`src/rtl/destsel_pkg.sv`:
```
// Shared types for the destination-select write path: register count, select width,
// queued write entry layout and the select-to-onehot helper. Byte enables exist only under DESTSEL_BYTE_EN.
package destsel_pkg;

  localparam int NUM_REGS = 4;
  localparam int SEL_W    = 2;
  localparam int DATA_W   = 16;
`ifdef DESTSEL_BYTE_EN
  localparam int BE_W     = DATA_W / 8;
`endif

  typedef struct packed {
    logic [SEL_W-1:0]  sel;
    logic [DATA_W-1:0] data;
`ifdef DESTSEL_BYTE_EN
    logic [BE_W-1:0]   be;
`endif
  } wr_entry_t;

  function automatic logic [NUM_REGS-1:0] onehot4(input logic [SEL_W-1:0] sel);
    logic [NUM_REGS-1:0] oh;
    oh      = '0;
    oh[sel] = 1'b1;
    return oh;
  endfunction

endpackage

```
`src/rtl/destsel_if.sv`:
```
// Write-request handshake into destsel_writer: valid/ready plus destination select and data.
// wrBe is present only when DESTSEL_BYTE_EN is defined.
interface destsel_if
  import destsel_pkg::*;
#(
  parameter int nrOfBits = DATA_W
);

  logic                wrValid;
  logic                wrReady;
  logic [SEL_W-1:0]    wrSel;
  logic [nrOfBits-1:0] wrData;
`ifdef DESTSEL_BYTE_EN
  logic [nrOfBits/8-1:0] wrBe;

  modport master (output wrValid, output wrSel, output wrData, output wrBe, input wrReady);
  modport slave  (input wrValid, input wrSel, input wrData, input wrBe, output wrReady);
`else
  modport master (output wrValid, output wrSel, output wrData, input wrReady);
  modport slave  (input wrValid, input wrSel, input wrData, output wrReady);
`endif

endinterface

```
`src/rtl/destsel_fifo.sv`:
```
// DEPTH-entry circular buffer of wr_entry_t (DEPTH a power of two, >= 2); head is read combinationally.
// Caller must not push when full nor pop when empty; a per-slot valid/sel view feeds hazard tracking.
module destsel_fifo
  import destsel_pkg::*;
#(
  parameter  int DEPTH = 2,
  localparam int PTR_W = $clog2(DEPTH),
  localparam int CNT_W = PTR_W + 1
) (
  input  logic             clk,
  input  logic             rst_n,
  input  logic             pushEn,
  input  wr_entry_t        pushEntry,
  input  logic             popEn,
  output wr_entry_t        headEntry,
  output logic [CNT_W-1:0] count,
  output logic [SEL_W-1:0] entrySel [DEPTH],
  output logic [DEPTH-1:0] entryValid
);

  wr_entry_t        mem [DEPTH];
  logic [PTR_W-1:0] rdPtr;
  logic [PTR_W-1:0] wrPtr;
  logic [PTR_W-1:0] offs [DEPTH];

  always_ff @(posedge clk or negedge rst_n) begin
    if (!rst_n) begin
      rdPtr <= '0;
      wrPtr <= '0;
      count <= '0;
    end else begin
      if (pushEn) wrPtr <= wrPtr + 1'b1;
      if (popEn)  rdPtr <= rdPtr + 1'b1;
      case ({pushEn, popEn})
        2'b10:   count <= count + 1'b1;
        2'b01:   count <= count - 1'b1;
        default: count <= count;
      endcase
    end
  end

  // Storage needs no reset: occupancy alone decides which slots are meaningful.
  always_ff @(posedge clk) begin
    if (pushEn) mem[wrPtr] <= pushEntry;
  end

  assign headEntry = mem[rdPtr];

  // A slot is live when its distance from the read pointer is below the occupancy.
  always_comb begin
    entryValid = '0;
    for (int i = 0; i < DEPTH; i++) begin
      offs[i]       = PTR_W'(i) - rdPtr;
      entryValid[i] = ({1'b0, offs[i]} < count);
      entrySel[i]   = mem[i].sel;
    end
  end

endmodule

```
`src/rtl/destsel_writer.sv`:
```
// Queues (sel,data) writes and commits the head into reg0..reg3 while drainEn; visible one edge after commit, >=1 edge after accept.
// wrReady drops when full (no pass-through); writes offered while not ready are dropped and latch overflowErr. Optional DESTSEL_BYTE_EN.
module destsel_writer
  import destsel_pkg::*;
#(
  parameter  int                  nrOfBits  = DATA_W,
  parameter  int                  DEPTH     = 2,
  parameter  logic [nrOfBits-1:0] RESET_VAL = '0,
  localparam int                  CNT_W     = $clog2(DEPTH) + 1
) (
  input  logic                clk,
  input  logic                rst_n,
  destsel_if.slave            wr,
  input  logic                drainEn,
  output logic [nrOfBits-1:0] reg0,
  output logic [nrOfBits-1:0] reg1,
  output logic [nrOfBits-1:0] reg2,
  output logic [nrOfBits-1:0] reg3,
  output logic [NUM_REGS-1:0] pending,
  output logic [CNT_W-1:0]    count,
  output logic                overflowErr
);

  localparam logic [CNT_W-1:0] DEPTH_C = CNT_W'(DEPTH);

  logic                push;
  logic                pop;
  wr_entry_t           pushEntry;
  wr_entry_t           head;
  logic [SEL_W-1:0]    entrySel [DEPTH];
  logic [DEPTH-1:0]    entryValid;
  logic [nrOfBits-1:0] regFile [NUM_REGS];
  logic [nrOfBits-1:0] merged;

  // Ready depends on registered occupancy only, so a full FIFO stays closed even while draining.
  assign wr.wrReady = (count < DEPTH_C);
  assign push       = wr.wrValid & wr.wrReady;
  assign pop        = drainEn & (count != '0);

  always_comb begin
    pushEntry      = '0;
    pushEntry.sel  = wr.wrSel;
    pushEntry.data = DATA_W'(wr.wrData);
`ifdef DESTSEL_BYTE_EN
    pushEntry.be   = BE_W'(wr.wrBe);
`endif
  end

  destsel_fifo #(
    .DEPTH (DEPTH)
  ) u_fifo (
    .clk        (clk),
    .rst_n      (rst_n),
    .pushEn     (push),
    .pushEntry  (pushEntry),
    .popEn      (pop),
    .headEntry  (head),
    .count      (count),
    .entrySel   (entrySel),
    .entryValid (entryValid)
  );

  // Byte-masked merge of the head entry over the current contents of its target register.
  always_comb begin
`ifdef DESTSEL_BYTE_EN
    merged = regFile[head.sel];
    for (int b = 0; b < nrOfBits / 8; b++) begin
      if (head.be[b]) merged[b*8 +: 8] = head.data[b*8 +: 8];
    end
`else
    merged = nrOfBits'(head.data);
`endif
  end

  always_ff @(posedge clk or negedge rst_n) begin
    if (!rst_n) begin
      for (int i = 0; i < NUM_REGS; i++) regFile[i] <= RESET_VAL;
    end else if (pop) begin
      regFile[head.sel] <= merged;
    end
  end

  always_ff @(posedge clk or negedge rst_n) begin
    if (!rst_n) begin
      overflowErr <= 1'b0;
    end else if (wr.wrValid && !wr.wrReady) begin
      overflowErr <= 1'b1;
    end
  end

  always_comb begin
    pending = '0;
    for (int i = 0; i < DEPTH; i++) begin
      if (entryValid[i]) pending = pending | onehot4(entrySel[i]);
    end
  end

  assign reg0 = regFile[0];
  assign reg1 = regFile[1];
  assign reg2 = regFile[2];
  assign reg3 = regFile[3];

endmodule

```
`src/flat_wrapper.sv`:
```
// flat-port wrapper written by rule: the top's interface ports become plain ports
module destsel_writer_flat import destsel_pkg::*;
#(
  parameter  int                  nrOfBits  = DATA_W,
  parameter  int                  DEPTH     = 2,
  parameter  logic [nrOfBits-1:0] RESET_VAL = '0,
  localparam int                  CNT_W     = $clog2(DEPTH) + 1
)
  (clk, rst_n, drainEn, reg0, reg1, reg2, reg3, pending, count, overflowErr, wr_wrValid, wr_wrSel, wr_wrData, wr_wrReady);
  destsel_if #(.nrOfBits(nrOfBits)) wr_i ();
  input  logic clk;
  input  logic rst_n;
  input  logic drainEn;
  output logic [nrOfBits-1:0] reg0;
  output logic [nrOfBits-1:0] reg1;
  output logic [nrOfBits-1:0] reg2;
  output logic [nrOfBits-1:0] reg3;
  output logic [NUM_REGS-1:0] pending;
  output logic [CNT_W-1:0] count;
  output logic overflowErr;
  input wire logic [$bits(wr_i.wrValid)-1:0] wr_wrValid;
  input wire logic [$bits(wr_i.wrSel)-1:0] wr_wrSel;
  input wire logic [$bits(wr_i.wrData)-1:0] wr_wrData;
  output wire logic [$bits(wr_i.wrReady)-1:0] wr_wrReady;
  assign wr_i.wrValid = wr_wrValid;
  assign wr_i.wrSel = wr_wrSel;
  assign wr_i.wrData = wr_wrData;
  assign wr_wrReady = wr_i.wrReady;
  destsel_writer #(.nrOfBits(nrOfBits), .DEPTH(DEPTH), .RESET_VAL(RESET_VAL)) u_core (.clk(clk), .rst_n(rst_n), .wr(wr_i), .drainEn(drainEn), .reg0(reg0), .reg1(reg1), .reg2(reg2), .reg3(reg3), .pending(pending), .count(count), .overflowErr(overflowErr));
endmodule
```
`config.mk`:
```
export PLATFORM = ihp-sg13g2
export DESIGN_NAME = destsel_writer_flat
export DESIGN_NICKNAME = d
export VERILOG_FILES = /design/src/rtl/destsel_pkg.sv /design/src/rtl/destsel_if.sv /design/src/rtl/destsel_fifo.sv /design/src/rtl/destsel_writer.sv /design/src/flat_wrapper.sv
export SDC_FILE = /design/constraint.sdc
export NUM_CORES = 1
export LEC_CHECK = 0
export ABC_AREA = 1
export ABC_CLOCK_PERIOD_IN_PS = 1100
export BUFFER_PORTS_ARGS = -buffer_cell sg13g2_buf_2
export CORE_ASPECT_RATIO = 1.25
export CORE_UTILIZATION = 25
export DETAILED_ROUTE_END_ITERATION = 6
export GPL_ROUTABILITY_DRIVEN = 1
export MAX_ROUTING_LAYER = Metal4
export SLEW_MARGIN = 20
export SYNTH_ARGS = -nofsm -noshare
export SYNTH_HDL_FRONTEND = slang
export SYNTH_SLANG_ARGS = --single-unit
```
`constraint.sdc`:
```
create_clock -name clk -period 1.1 [get_ports clk]
set_input_delay 0.11 -clock clk [delete_from_list [all_inputs] [get_ports clk]]
set_output_delay 0.11 -clock clk [all_outputs]
set_load 0.005 [all_outputs]
```
=== Yosys cells after proc, flatten, opt, wreduce, memory -nomap -nowiden ===
Memories as Yosys holds them, arrays and structs flattened.
Cells that the tools add are included.

* Flip-flop bits (word level): 69
* Memory bits (writable): 36
* Output and inout port bits: 72
* Word-level logic and storage cells: 49
* Memories: 1

{| class="wikitable"
|+ Memories
! memory !! depth !! width !! rd ports !! clocked after Yosys merged registers in !! write ports !! line !! RTL
|-
| u_core.u_fifo.mem || 2 || 18 || 3 || 0 || 1 || destsel_fifo.sv:21 || <nowiki>wr_entry_t mem [DEPTH];</nowiki>
|}

* $add $sub $neg: 6
* Order comparisons: 9
* Equal/unequal tests: 2
* Multiplexer cells: 12
* Bitwise logic cells: 4
* Reduce and logical (&&, ||, !) cells: 7

{| class="wikitable"
|+ Operators with widths
! cell !! number
|-
| 64-bit bitwise mux || 1
|-
| 16-bit demux with 2-bit select || 1
|-
| 16-bit two-way mux || 1
|-
| 4-bit two-way mux || 2
|-
| 2-bit by 3-bit < comparator with 1-bit output (second input constant) || 2
|-
| 1-bit demux with 2-bit select || 2
|-
| 2-bit by 1-bit greater-or-equal comparator with 1-bit output (second input constant) || 2
|-
| 1-bit logical AND || 4
|-
| 1-bit by 2-bit < comparator with 1-bit output || 2
|-
| 1-bit two-way mux || 4
|-
| 4-bit bitwise OR || 1
|-
| 2-bit one-hot mux with 2 select lines || 1
|-
| 2-bit nonzero test || 2
|-
| 3-bit greater-or-equal comparator (second input constant) || 1
|-
| 3-bit by 1-bit < comparator with 1-bit output (second input constant) || 1
|-
| 2-bit inverter with 3-bit output || 1
|-
| 1-bit adder (second input constant) || 2
|-
| 2-bit by 1-bit adder with 2-bit output (second input constant) || 1
|-
| 1-bit bitwise AND || 2
|-
| 2-bit by 1-bit == test with 1-bit output (second input constant) || 1
|-
| 2-bit == test (second input constant) || 1
|-
| 2-bit < comparator (second input constant) || 1
|-
| 1-bit subtractor (first input constant) || 2
|-
| 2-bit by 1-bit subtractor with 2-bit output (second input constant) || 1
|-
| 1-bit logical NOT || 1
|}

=== Depth between registers and ports, before layout ===
Gate-level depths: netlist of run 1.

* Depth in word-level cells: 7
* Gate-level depth with buffers: 8

=== Modules after synthesis ===
A second synthesis of run 1 with hierarchy kept.

* Cell total of the unflattened synthesis: 468
* Area total of the unflattened synthesis: 8,607.5 um^2

{| class="wikitable"
|+ By module, submodules not included
! module !! times used !! cells each !! area each (um^2)
|-
| destsel_writer || 1 || 285 || 5,181.9
|-
| destsel_fifo || 1 || 183 || 3,425.6
|}

=== Worst setup path after synthesis of run 1 ===
Ideal clock, no wire load.

* Path kind: register to register
* Start: register u_core.u_fifo.count[1]
* End: register u_core.regFile (netlist bit u_core.reg1[10])
* Library setup time: 116 ps
* Arrival: 804 ps
* Data required time: 984 ps
* Slack: 179 ps
* Cell stages (with the launch flop): 8
* Path buffers: 1
* Period minus slack after synthesis: 921 ps
* Cells stage by stage: dfrbpq_1 nor2_2 nor2_2 nand2_2 nor2_2 buf_8 nand2_1 nand2_1

* Word-level cells in the longest chain between the ends: 2

{| class="wikitable"
|+ RTL lines
! element !! line !! RTL
|-
| start, declared || destsel_fifo.sv:16 || <nowiki>output logic [CNT_W-1:0] count,</nowiki>
|-
| start signal, assigned || destsel_fifo.sv:35 || <nowiki>2'b10: count <= count + 1'b1;</nowiki>
|-
| start signal, assigned || destsel_fifo.sv:36 || <nowiki>2'b01: count <= count - 1'b1;</nowiki>
|-
| start signal, assigned || destsel_fifo.sv:37 || <nowiki>default: count <= count;</nowiki>
|-
| 2-bit nonzero test || destsel_writer.sv:38 || <nowiki>assign pop = drainEn & (count != '0);</nowiki>
|-
| 1-bit bitwise AND || destsel_writer.sv:38 ||
|-
| end signal, assigned by index || destsel_writer.sv:79 || <nowiki>regFile[head.sel] <= merged;</nowiki>
|-
| end, declared || destsel_writer.sv:32 || <nowiki>logic [nrOfBits-1:0] regFile [NUM_REGS];</nowiki>
|}

No other way between the ends.
A chain may end at the register's enable or synchronous reset.

=== Worst setup path after layout of run 1 ===
* Start: register u_core.u_fifo.count[0]
* End: output port pending[1]

* Word-level cells in the longest chain between the ends: 4
* Elaborated cells on any way between the ends: 5
* Classes of those cells: order compare: 2; mux: 2; bitwise: 1

{| class="wikitable"
|+ RTL lines
! element !! line !! RTL
|-
| 1-bit by 2-bit < comparator with 1-bit output || destsel_fifo.sv:54 || <nowiki>entryValid[i] = ({1'b0, offs[i]} < count);</nowiki>
|-
| 4-bit two-way mux || destsel_writer.sv:94 || <nowiki>if (entryValid[i]) pending = pending | onehot4(entrySel[i]);</nowiki>
|-
| 4-bit bitwise OR || destsel_writer.sv:94 ||
|-
| 4-bit two-way mux (*) || destsel_writer.sv:94 ||
|-
| end, declared || flat_wrapper.sv:18 || <nowiki>output logic [NUM_REGS-1:0] pending;</nowiki>
|}

Every way passes the cells marked *; elsewhere a longest branch is shown, timed or not.

==> impl_metrics.ini, run 1 <==
[yosys]
yosysTopAreaCell = dfrbpq_1
netlist.area_leader.share_pct = 60.3
yosys_most_used_dff = dfrbpq_1
yosys-top-cells-area = dfrbpq_1 (60%), nand2_1 (19%), o21ai_1 (6.1%), nand3_1 (4.3%), buf_8 (2.8%)
synth_warnings = 1
yosysSeqAreaShare_pct = 60.3
synth.most_common_cell = nand2_1
netlist_instances = 519
synth_seq_cells = 105
mappedNetlistArea_mm2 = 0.00854
synth_area_per_cell_um2 = 16.4
synthDistinctLibCells = 18
yosys-top-cells-count = nand2_1 (227), dfrbpq_1 (105), o21ai_1 (57), inv_1 (41), nand3_1 (40)

[place]
dp_cells = 701
portBuffers = 93
dpl.hpwl_um = 14700
gp_congestion = 0.569

[global_route]
overflow = 0
grt_usage_pct = 6.97
grt_pass1_vias = 4074
grt_pass1_wl_um = 27000
grt_antenna_before_repair = 0
grt_start_max_net_pins = 17

[detailed_routing]
drcViolationCount = 0
first_pass_iters = 4
vias = 3948
wl_metal4_um = 412
route.final.wire_length_um = 18300
wl_per_cell_um = 24.2
viasPerCell = 5.20
metal3_length_um = 7830
final_antenna_net_count = 0
drt_iter0_markers = 154
metal2Wirelength_um = 10100
dr.max_layer_used = Metal4

[setup_path]
r2r_cells = 7
crit_path_start_kind = flop
worst_ep_required_time_ns = 0.99
cp.arrival_ns = 1.13
crit_path_max_fanout = 4
crit_type = reg2out
worstSetupEndpointType = output port

[final_layout]
layout-drive-gt1-share_pct = 26.1
n_antenna_cell = 0
final_cell_count_no_fill = 759
area_growth_pct = 34.9
nets = 776

[power]
p_per_area_mw_per_mm2 = 1430
power.leakage_nw = 1450
vdd_drop_max_uv = 22700
total_power_mw = 16.5

[hold_path]
holdPathStages = 3
min_path_type = in2reg

[clock_tree]
cts.htree.levels = 4
cts_tree = built
cts.sinks = 105
cts_buffers = 17
cts_buffer_depth = 2
cts_root_buf = buf_8
clk_pin_slew_worst_paths_ns = 0.03
clk_latency_ns = 0.30

[sta]
setup_ws_ns = -0.144
fmax_mhz = 804
finalCritPeriodShare_pct = 113
hold_viol = 0
drv_fanout = 1
worstMarginPinSlew_ns = 0.352
final-max-slew-violation-count = 0
holdWs_ns = 0.0113
rsz0062_at_grt = yes
finalCriticalPeriod_ns = 1.24
maxSlewHeadroom_pct = 86.0
worst_clock_skew_ns = 0.00378
setup_viol = 4

[job]
max-cap-violations = 0

[floorplan]
fp.coreArea_mm2 = 0.0336
initial_core_util_pct = 25.4
fp.dieW_um = 200
die_area_mm2 = 0.0484
rows = 54
io_pins = 94
well_tap_count = 0
fp.dieH_um = 242

[status]
status = complete, but fails checks
violations = fanout limit, setup timing
cell type report:
class	instances	area [um^2]
clock inverter	7	38.1
inverter	43	245
sequential	105	5150
timing repair buffer	208	2290
fill	2195	22100
multi-input combinational	343	2790
clock buffer	17	749
tie	36	261
registers in the layout, summed over array words and instances, names as in the netlist:
| register | cells |
|---|---|
| u_core.u_fifo.count | 2 |
| u_core.reg1 | 16 |
| u_core.u_fifo.mem | 36 |
| u_core.u_fifo.rdPtr | 1 |
| u_core.reg3 | 16 |
| u_core.reg2 | 16 |
| u_core.u_fifo.wrPtr | 1 |
| u_core.reg0 | 16 |
| u_core.overflowErr | 1 |
final timing paths:
kind	start	to	slack, ns
max	u_core.u_fifo.count[0]	pending[1]	-0.14
min	wr_wrData[6]	u_core.u_fifo.mem[1][6]	0.01
max reg2reg	u_core.u_fifo.rdPtr	u_core.reg2[10]	0.04
min reg2reg	u_core.reg0[6]	u_core.reg0[6]	0.28
max in group asynchronous	rst_n	u_core.reg1[12]	0.71
min in group asynchronous	rst_n	u_core.overflowErr	0.18
cells by family (layout without fill, tap and decap cells):
family                    after synthesis  after routing  share of synthesized area [%]
and+or+nand+nor                       279            279                           25.1
other                                   1             36                         0.0850
AOI/OAI and AO/OA                      60             60                           6.44
xor gates and xnor gates                4              4                          0.680
buffers and inverters                  70            275                           7.48
DFF                                   105            105                           60.3
what timing repair did:
item,4_1_cts,5_1_grt
setup buffers,8,15
gates cloned,0,0
resized for setup,10,40
hold buffers,12,1
endpoints found under the setup margin,14,66
hold endpoints to repair,19,1
pin swaps,9,15
cell usage in the layout, fill, tap and decap left out:
cell type / instances
inv_1: 46
buf_8: 22
dlygate4sd3_1: 13
a21o_1: 1
nor2_2: 5
o21ai_1: 57
tiehi: 36
buf_16: 17
inv_4: 1
dfrbpq_2: 1
xnor2_1: 4
inv_2: 3
dfrbpq_1: 104
a21oi_2: 1
a22oi_1: 1
buf_1: 41
nand3_1: 40
nand2_2: 15
nand2_1: 218
buf_2: 125
buf_4: 7
nor2b_2: 1
critical path: stages, from the launching register on:
cell	delay (ns)
dfrbpq_1	0.18
buf_2	0.09
inv_4	0.03
buf_8	0.07
o21ai_1	0.16
nand3_1	0.13
o21ai_1	0.07
buf_2	0.11
metal layers:
metal | global-route usage (%) | vias to the layer above
Metal4 | 0 | 0
Metal3 | 7.97 | 59
Metal1 | - | 2152
Metal2 | 12.7 | 1737
Metal5 | - | -
through the flow:
step                      TNS [ns]  utilization, %  area (um^2)  setup WS, ns
final                       -0.548            34.3        11500        -0.144
after global routing         -1.19            34.3        11500        -0.244
after CTS                   -0.543            33.1        11100        -0.153
after detailed placement    -0.206            29.9        10000       -0.0280
after global placement     -0.0824            29.9        10000       -0.0340
after floorplan                  0               -         8790         0.179
power by group:
group          total [mW]  switching, mW  internal [mW]
clock network        3.29           1.10           2.20
logic                5.05           2.62           2.44
registers            8.11          0.610           7.50
total                16.5           4.32           12.1
(Power assumes the default switching activity.)
==> inputs of run 2 (changes only) <==
--- a/config.mk
+++ b/config.mk
@@ -8,12 +8,14 @@
 export ABC_AREA = 1
 export ABC_CLOCK_PERIOD_IN_PS = 1100
 export BUFFER_PORTS_ARGS = -buffer_cell sg13g2_buf_2
-export CORE_ASPECT_RATIO = 1.25
+export CORE_ASPECT_RATIO = 1.4
 export CORE_UTILIZATION = 25
 export DETAILED_ROUTE_END_ITERATION = 6
 export GPL_ROUTABILITY_DRIVEN = 1
 export MAX_ROUTING_LAYER = Metal4
+export SKIP_LAST_GASP = 1
 export SLEW_MARGIN = 20
 export SYNTH_ARGS = -nofsm -noshare
 export SYNTH_HDL_FRONTEND = slang
+export SYNTH_HIERARCHICAL = 1
 export SYNTH_SLANG_ARGS = --single-unit
==> impl_metrics.ini, run 2 <==
[yosys]
yosys-top-cells-count = nand2_1 (122), dfrbpq_1 (105), o21ai_1 (73), inv_1 (42), nand3_1 (39)
synthDistinctLibCells = 24
synthMuxAreaShare_pct = 3.79
yosys-top-cells-area = dfrbpq_1 (60%), nand2_1 (10%), o21ai_1 (7.7%), nand3_1 (4.1%), mux2_1 (3.8%)
mappedNetlistArea_mm2 = 0.00861
yosysSeqAreaShare_pct = 59.8
synth_area_per_cell_um2 = 18.4
yosys_most_used_dff = dfrbpq_1
synth-compound-area-share_pct = 7.99
synth_warnings = 5
yosysTopAreaCell = dfrbpq_1
synth_seq_cells = 105
netlist.area_leader.share_pct = 59.8
synth_simple_gate_area_share_pct = 18.2
netlist_instances = 468
synth-xor-area-share_pct = 0.506
synth.most_common_cell = nand2_1
synth_comb_area_leader = simple AND/OR/NAND/NOR gates

[final_layout]
final_cell_count_no_fill = 676
largest_register = u_core/u_fifo/mem
finish.instance_area_mm2 = 0.0109
largest_reg_flops = 36
nets = 693
n_antenna_cell = 0
layout_commonest_cell = nand2_1
layout-drive-gt1-share_pct = 27.1
final_cell_mix = nand2_1 (120), buf_2 (104), dfrbpq_1 (102)
area_growth_pct = 27.0

[global_route]
grt_antenna_before_repair = 0
grt_usage_pct = 6.55
grt_pass1_vias = 3880
grt_pass1_wl_um = 26000
grt_start_max_net_pins = 17
overflow = 0

[sta]
setup_viol = 4
finalCritPeriodShare_pct = 104
hold_viol = 0
finalCriticalPeriod_ns = 1.14
worst_clock_skew_ns = 0.00355
fmax_mhz = 874
rsz0062_at_grt = yes
setup_ws_ns = -0.0444
drv_fanout = 1
worstMarginPinSlew_ns = 0.238
final-max-slew-violation-count = 0
maxSlewHeadroom_pct = 90.5

[setup_path]
crit_family = compound AO/OA/AOI/OAI gates
cp_cell_sequence = buf_2, o21ai_1, nand3_1, o21ai_1, buf_2
r2r_cells = 8
crit_end = pending[2]
r2r_slack_ns = 0.06
worstSetupEndpointType = output port
worst_ep_required_time_ns = 0.99
crit_type = reg2out
cp.arrival_ns = 1.03
slowest_delay_ns = 0.20
slowest_stage = dfrbpq_2
crit_buf_inv = 2
crit_cells = 5
rr_startpoint = u_core/u_fifo/count[0]
crit_start = u_core/u_fifo/rdPtr
r2r-end = u_core/reg3[2]
crit_path_max_fanout = 4
crit_path_start_kind = flop

[place]
dp_cells = 634
portBuffers = 93
placed_cell_area_mm2 = 0.00987
dpl.hpwl_um = 13800
gp_congestion = 0.567

[floorplan]
die_area_mm2 = 0.0488
initial_core_util_pct = 25.5
rows = 57
fp.coreArea_mm2 = 0.0337
well_tap_count = 0
io_pins = 94
fp.dieW_um = 192
fp.dieH_um = 255

[clock_tree]
cts_root_buf = buf_8
cts.htree.levels = 4
clk_latency_ns = 0.30
cts_buffer_depth = 2
cts.sinks = 105
cts_buffers = 17
cts_tree = built
clk_pin_slew_worst_paths_ns = 0.03

[detailed_routing]
drt_iter0_markers = 150
viasPerCell = 5.39
wl_per_cell_um = 25.3
vias = 3641
drcViolationCount = 0
first_pass_iters = 4
route.final.wire_length_um = 17100
final_antenna_net_count = 0

[job]
max-cap-violations = 0

[power]
sequentialPowerShare_pct = 50.6
power_switching_mw = 3.94
swShare_pct = 25.2
intPower_mw = 11.7
vdd_drop_max_uv = 30600
p_per_area_mw_per_mm2 = 1430
power_frac_clock_pct = 21.1
combPwrFrac_pct = 28.3
power.leakage_nw = 1490

[status]
status = complete, but fails checks
violations = fanout limit, setup timing

[hold_path]
min_path_type = in2reg
## run 2: cell count changes after synthesis, moves of 5 or more
cell     before  now
buf_4         3    8
buf_2        11    3
nand2_2       6   22
o21ai_1      57   73
mux2_1        0   18
nand2_1     227  122
## run 2: worst min-delay path by stage
stage | start | end | cells past startpoint
after floorplan | rst_n | u_core/overflowErr | 0
final | wr_wrSel[0] | u_core/u_fifo/mem[0][16] | 3
after global placement | u_core/overflowErr | u_core/overflowErr | 1
after detailed placement | u_core/overflowErr | u_core/overflowErr | 1
after CTS | wr_wrData[13] | u_core/u_fifo/mem[1][13] | 3
after global routing | wr_wrData[5] | u_core/u_fifo/mem[1][5] | 3
## run 2: layout make-up
cell class	count	area, um^2
fillers	2228	22800
flip-flops and latches	105	5150
multi-input cells	287	2630
repair buffers	179	1850
clock buffers	17	749
tie cells	36	261
inverters	45	259
clock inverters	7	38.1
## run 2: metrics by stage
stage | setup TNS (ns) | hold slack (ns) | utilization [%] | setup WS, ns | power [mW]
floorplan | 0 | 0.207 | - | 0.0168 | 10.6
global placement | 0 | 0.273 | 29.3 | 0.0197 | 12.1
detailed placement | -0.325 | 0.276 | 29.3 | -0.0307 | 12.2
CTS | -0.177 | 0.0000741 | 32.1 | -0.0510 | 15.7
global route | -0.485 | 0.000315 | 32.4 | -0.128 | 16.5
finish | -0.140 | 0.0138 | 32.4 | -0.0444 | 15.6
## run 2: cells by family (layout without fill, tap and decap cells)
group,count (synthesis),after routing
AOI/OAI and AO/OA,75,75
DFF,105,105
muxes,18,18
xor gates and xnor gates,3,3
and+or+nand+nor,191,191
buffers and inverters,75,248
other,1,36
## run 2: worst register-to-register path: stages (launching register included)
cell      delay (ns)
dfrbpq_2        0.19
buf_1           0.08
nor2_2          0.04
nor2_2          0.14
nand3_1         0.18
buf_1           0.10
buf_1           0.09
nand2_1         0.05
nand2_1         0.05
## run 2: routing by layer
metal	routed length, um	global-route usage [%]
Metal3	7440	7.47
Metal5	0	-
Metal4	387	0.277
Metal2	9240	11.7
## run 2: timing repair
item                       CTS  global route
hold endpoints to repair     9             2
gates resized for setup     11             6
setup buffers                3             8
setup endpoints to repair   24            61
cloned                       0             0
hold buffers                 5             2
pin swaps                    6             4
## run 2: power by group through the flow
stage	clock network (mW)	registers, mW	logic [mW]
6_report	3.29	7.90	4.42
5_1_grt	3.51	8.05	4.97
4_1_cts	3.37	7.94	4.41
3_5_place_dp	0	7.96	4.26
3_3_place_gp	0	7.96	4.17
2_1_floorplan	0	7.84	2.73
==> inputs of run 3 (changes only) <==
--- a/config.mk
+++ b/config.mk
@@ -8,12 +8,14 @@
 export ABC_AREA = 1
 export ABC_CLOCK_PERIOD_IN_PS = 1100
 export BUFFER_PORTS_ARGS = -buffer_cell sg13g2_buf_2
+export CELL_PAD_IN_SITES_DETAIL_PLACEMENT = 0
+export CELL_PAD_IN_SITES_GLOBAL_PLACEMENT = 1
 export CORE_ASPECT_RATIO = 1.4
 export CORE_UTILIZATION = 25
 export DETAILED_ROUTE_END_ITERATION = 6
 export GPL_ROUTABILITY_DRIVEN = 1
 export MAX_ROUTING_LAYER = Metal4
-export SKIP_LAST_GASP = 1
+export PLACE_DENSITY_LB_ADDON = 0.1
 export SLEW_MARGIN = 20
 export SYNTH_ARGS = -nofsm -noshare
 export SYNTH_HDL_FRONTEND = slang
==> impl_metrics.ini, run 3 (synthesized netlist as in run 2, its figures left out) <==
[detailed_routing]
drt_iter0_markers = 174
first_pass_iters = 4
viasPerCell = 5.25
final_antenna_net_count = 0
vias = 3634
drcViolationCount = 0
wl_per_cell_um = 26.0
route.final.wire_length_um = 18000

[setup_path]
worstSetupEndpointType = output port
crit_end = pending[3]
crit_start = u_core/u_fifo/rdPtr
cp.arrival_ns = 1.05
crit_family = buffers and inverters
crit_buf_inv = 4
worst_ep_required_time_ns = 0.99
crit_path_max_fanout = 4
crit_cells = 7
slowest_stage = dfrbpq_2
r2r_cells = 8
crit_type = reg2out
crit_path_start_kind = flop
rr_startpoint = u_core/u_fifo/rdPtr
r2r_slack_ns = -0.03
slowest_delay_ns = 0.19
r2r-end = u_core/reg0[2]
cp_cell_sequence = buf_8, o21ai_1, buf_2, buf_1, nand3_1, o21ai_1, buf_2

[sta]
fmax_mhz = 860
finalCriticalPeriod_ns = 1.16
setup_viol = 40
finalCritPeriodShare_pct = 106
final-max-slew-violation-count = 0
holdWs_ns = 0.0199
setup-tns-final_ns = -0.674
drv_fanout = 1
maxSlewHeadroom_pct = 90.6
setup_ws_ns = -0.0632
worst_clock_skew_ns = 0.00650
hold_viol = 0
worstMarginPinSlew_ns = 0.236
rsz0062_at_grt = yes

[clock_tree]
cts.sinks = 105
cts_tree = built
cts.htree.levels = 4
clk_pin_slew_worst_paths_ns = 0.03
cts_buffer_depth = 2
clk_latency_ns = 0.30
cts_root_buf = buf_8
cts_buffers = 17

[power]
power.leakage_nw = 1460
vdd_drop_max_uv = 30800
p_per_area_mw_per_mm2 = 1430

[place]
dp_cells = 634
portBuffers = 93
gp_congestion = 0.589
pre_cts_slack_ns = -0.0313
dpl.hpwl_um = 14100

[floorplan]
fp.dieW_um = 192
well_tap_count = 0
fp.coreArea_mm2 = 0.0337
fp.dieH_um = 255
die_area_mm2 = 0.0488
initial_core_util_pct = 25.5
rows = 57
io_pins = 94

[final_layout]
area_growth_pct = 32.3
final_util_pct = 33.8
largest_register = u_core/u_fifo/mem
largest_reg_flops = 36
layout-drive-gt1-share_pct = 29.5
final_cell_mix = nand2_1 (119), buf_2 (107), dfrbpq_1 (101)
final_cell_count_no_fill = 692
layout_commonest_cell = nand2_1
n_antenna_cell = 0
nets = 709

[hold_path]
min_path_type = in2reg
holdPathStages = 3

[job]
max-cap-violations = 0

[status]
violations = fanout limit, setup timing
status = complete, but fails checks

[global_route]
grt_antenna_before_repair = 0
grt_pass1_vias = 3986
overflow = 0
grt_usage_pct = 6.95
grt_start_max_net_pins = 17
grt_pass1_wl_um = 27400
## run 3: cell types whose count changed in the layout (fill, tap and decap cells not counted), sizes merged
cell | previous run | this run
buf | 189 | 200
dlygate4sd3 | 7 | 12
## run 3: how the worst min path moves through the flow
| stage | start | endpoint | slack, ns |
|---|---|---|---|
| 2_1_floorplan | rst_n | u_core/overflowErr | 0.21 |
| 3_3_place_gp | u_core/overflowErr | u_core/overflowErr | 0.27 |
| 3_5_place_dp | u_core/overflowErr | u_core/overflowErr | 0.28 |
| 4_1_cts | wr_wrData[12] | u_core/u_fifo/mem[0][12] | 0.0009 |
| 5_1_grt | wr_wrData[13] | u_core/u_fifo/mem[1][13] | 0.01 |
| 6_report | wr_wrData[6] | u_core/u_fifo/mem[0][6] | 0.02 |
## run 3: layout make-up
| type | instances | area [um^2] |
|---|---|---|
| tie cells | 36 | 261 |
| multi-input cells | 287 | 2640 |
| inverters | 45 | 256 |
| flip-flops and latches | 105 | 5150 |
| clock inverters | 7 | 38.1 |
| clock buffers | 17 | 749 |
| repair buffers | 195 | 2290 |
| fillers | 2233 | 22300 |
## run 3: power by group
part	switching (mW)	internal [mW]
registers	0.594	7.36
logic	2.40	2.53
clock network	1.16	2.20
## run 3: worst reg2reg max path, stage delays in order (launching register included)
cell and delay [ns]:
dfrbpq_2 0.20, buf_1 0.08, buf_1 0.07, mux2_2 0.21
nor2_2 0.08, nand2_2 0.07, buf_8 0.11, buf_4 0.09
o21ai_1 0.09
## run 3: through the flow
stage          power, mW  area (um^2)
6_report            16.2        11400
5_1_grt             17.2        11400
4_1_cts             16.0        11000
3_5_place_dp        12.3         9880
3_3_place_gp        12.3         9880
2_1_floorplan       10.6         8870
## run 3: timing repair
| action | in CTS | in global routing |
|---|---|---|
| gates resized for setup | 17 | 30 |
| setup buffers | 5 | 18 |
| endpoints found under the setup margin | 35 | 49 |
| hold buffers | 11 | 1 |
| pin swaps | 4 | 11 |
| endpoints found under the hold margin | 16 | 1 |
## run 3: layer usage
metal	up-vias	GRT usage, %	routed length [um]	part of all wire [%]
Metal3	20	8.38	8210	46
Metal5	-	-	0	0
Metal1	1985	-	-	-
Metal2	1629	12.1	9720	54
Metal4	0	0	69	0.38
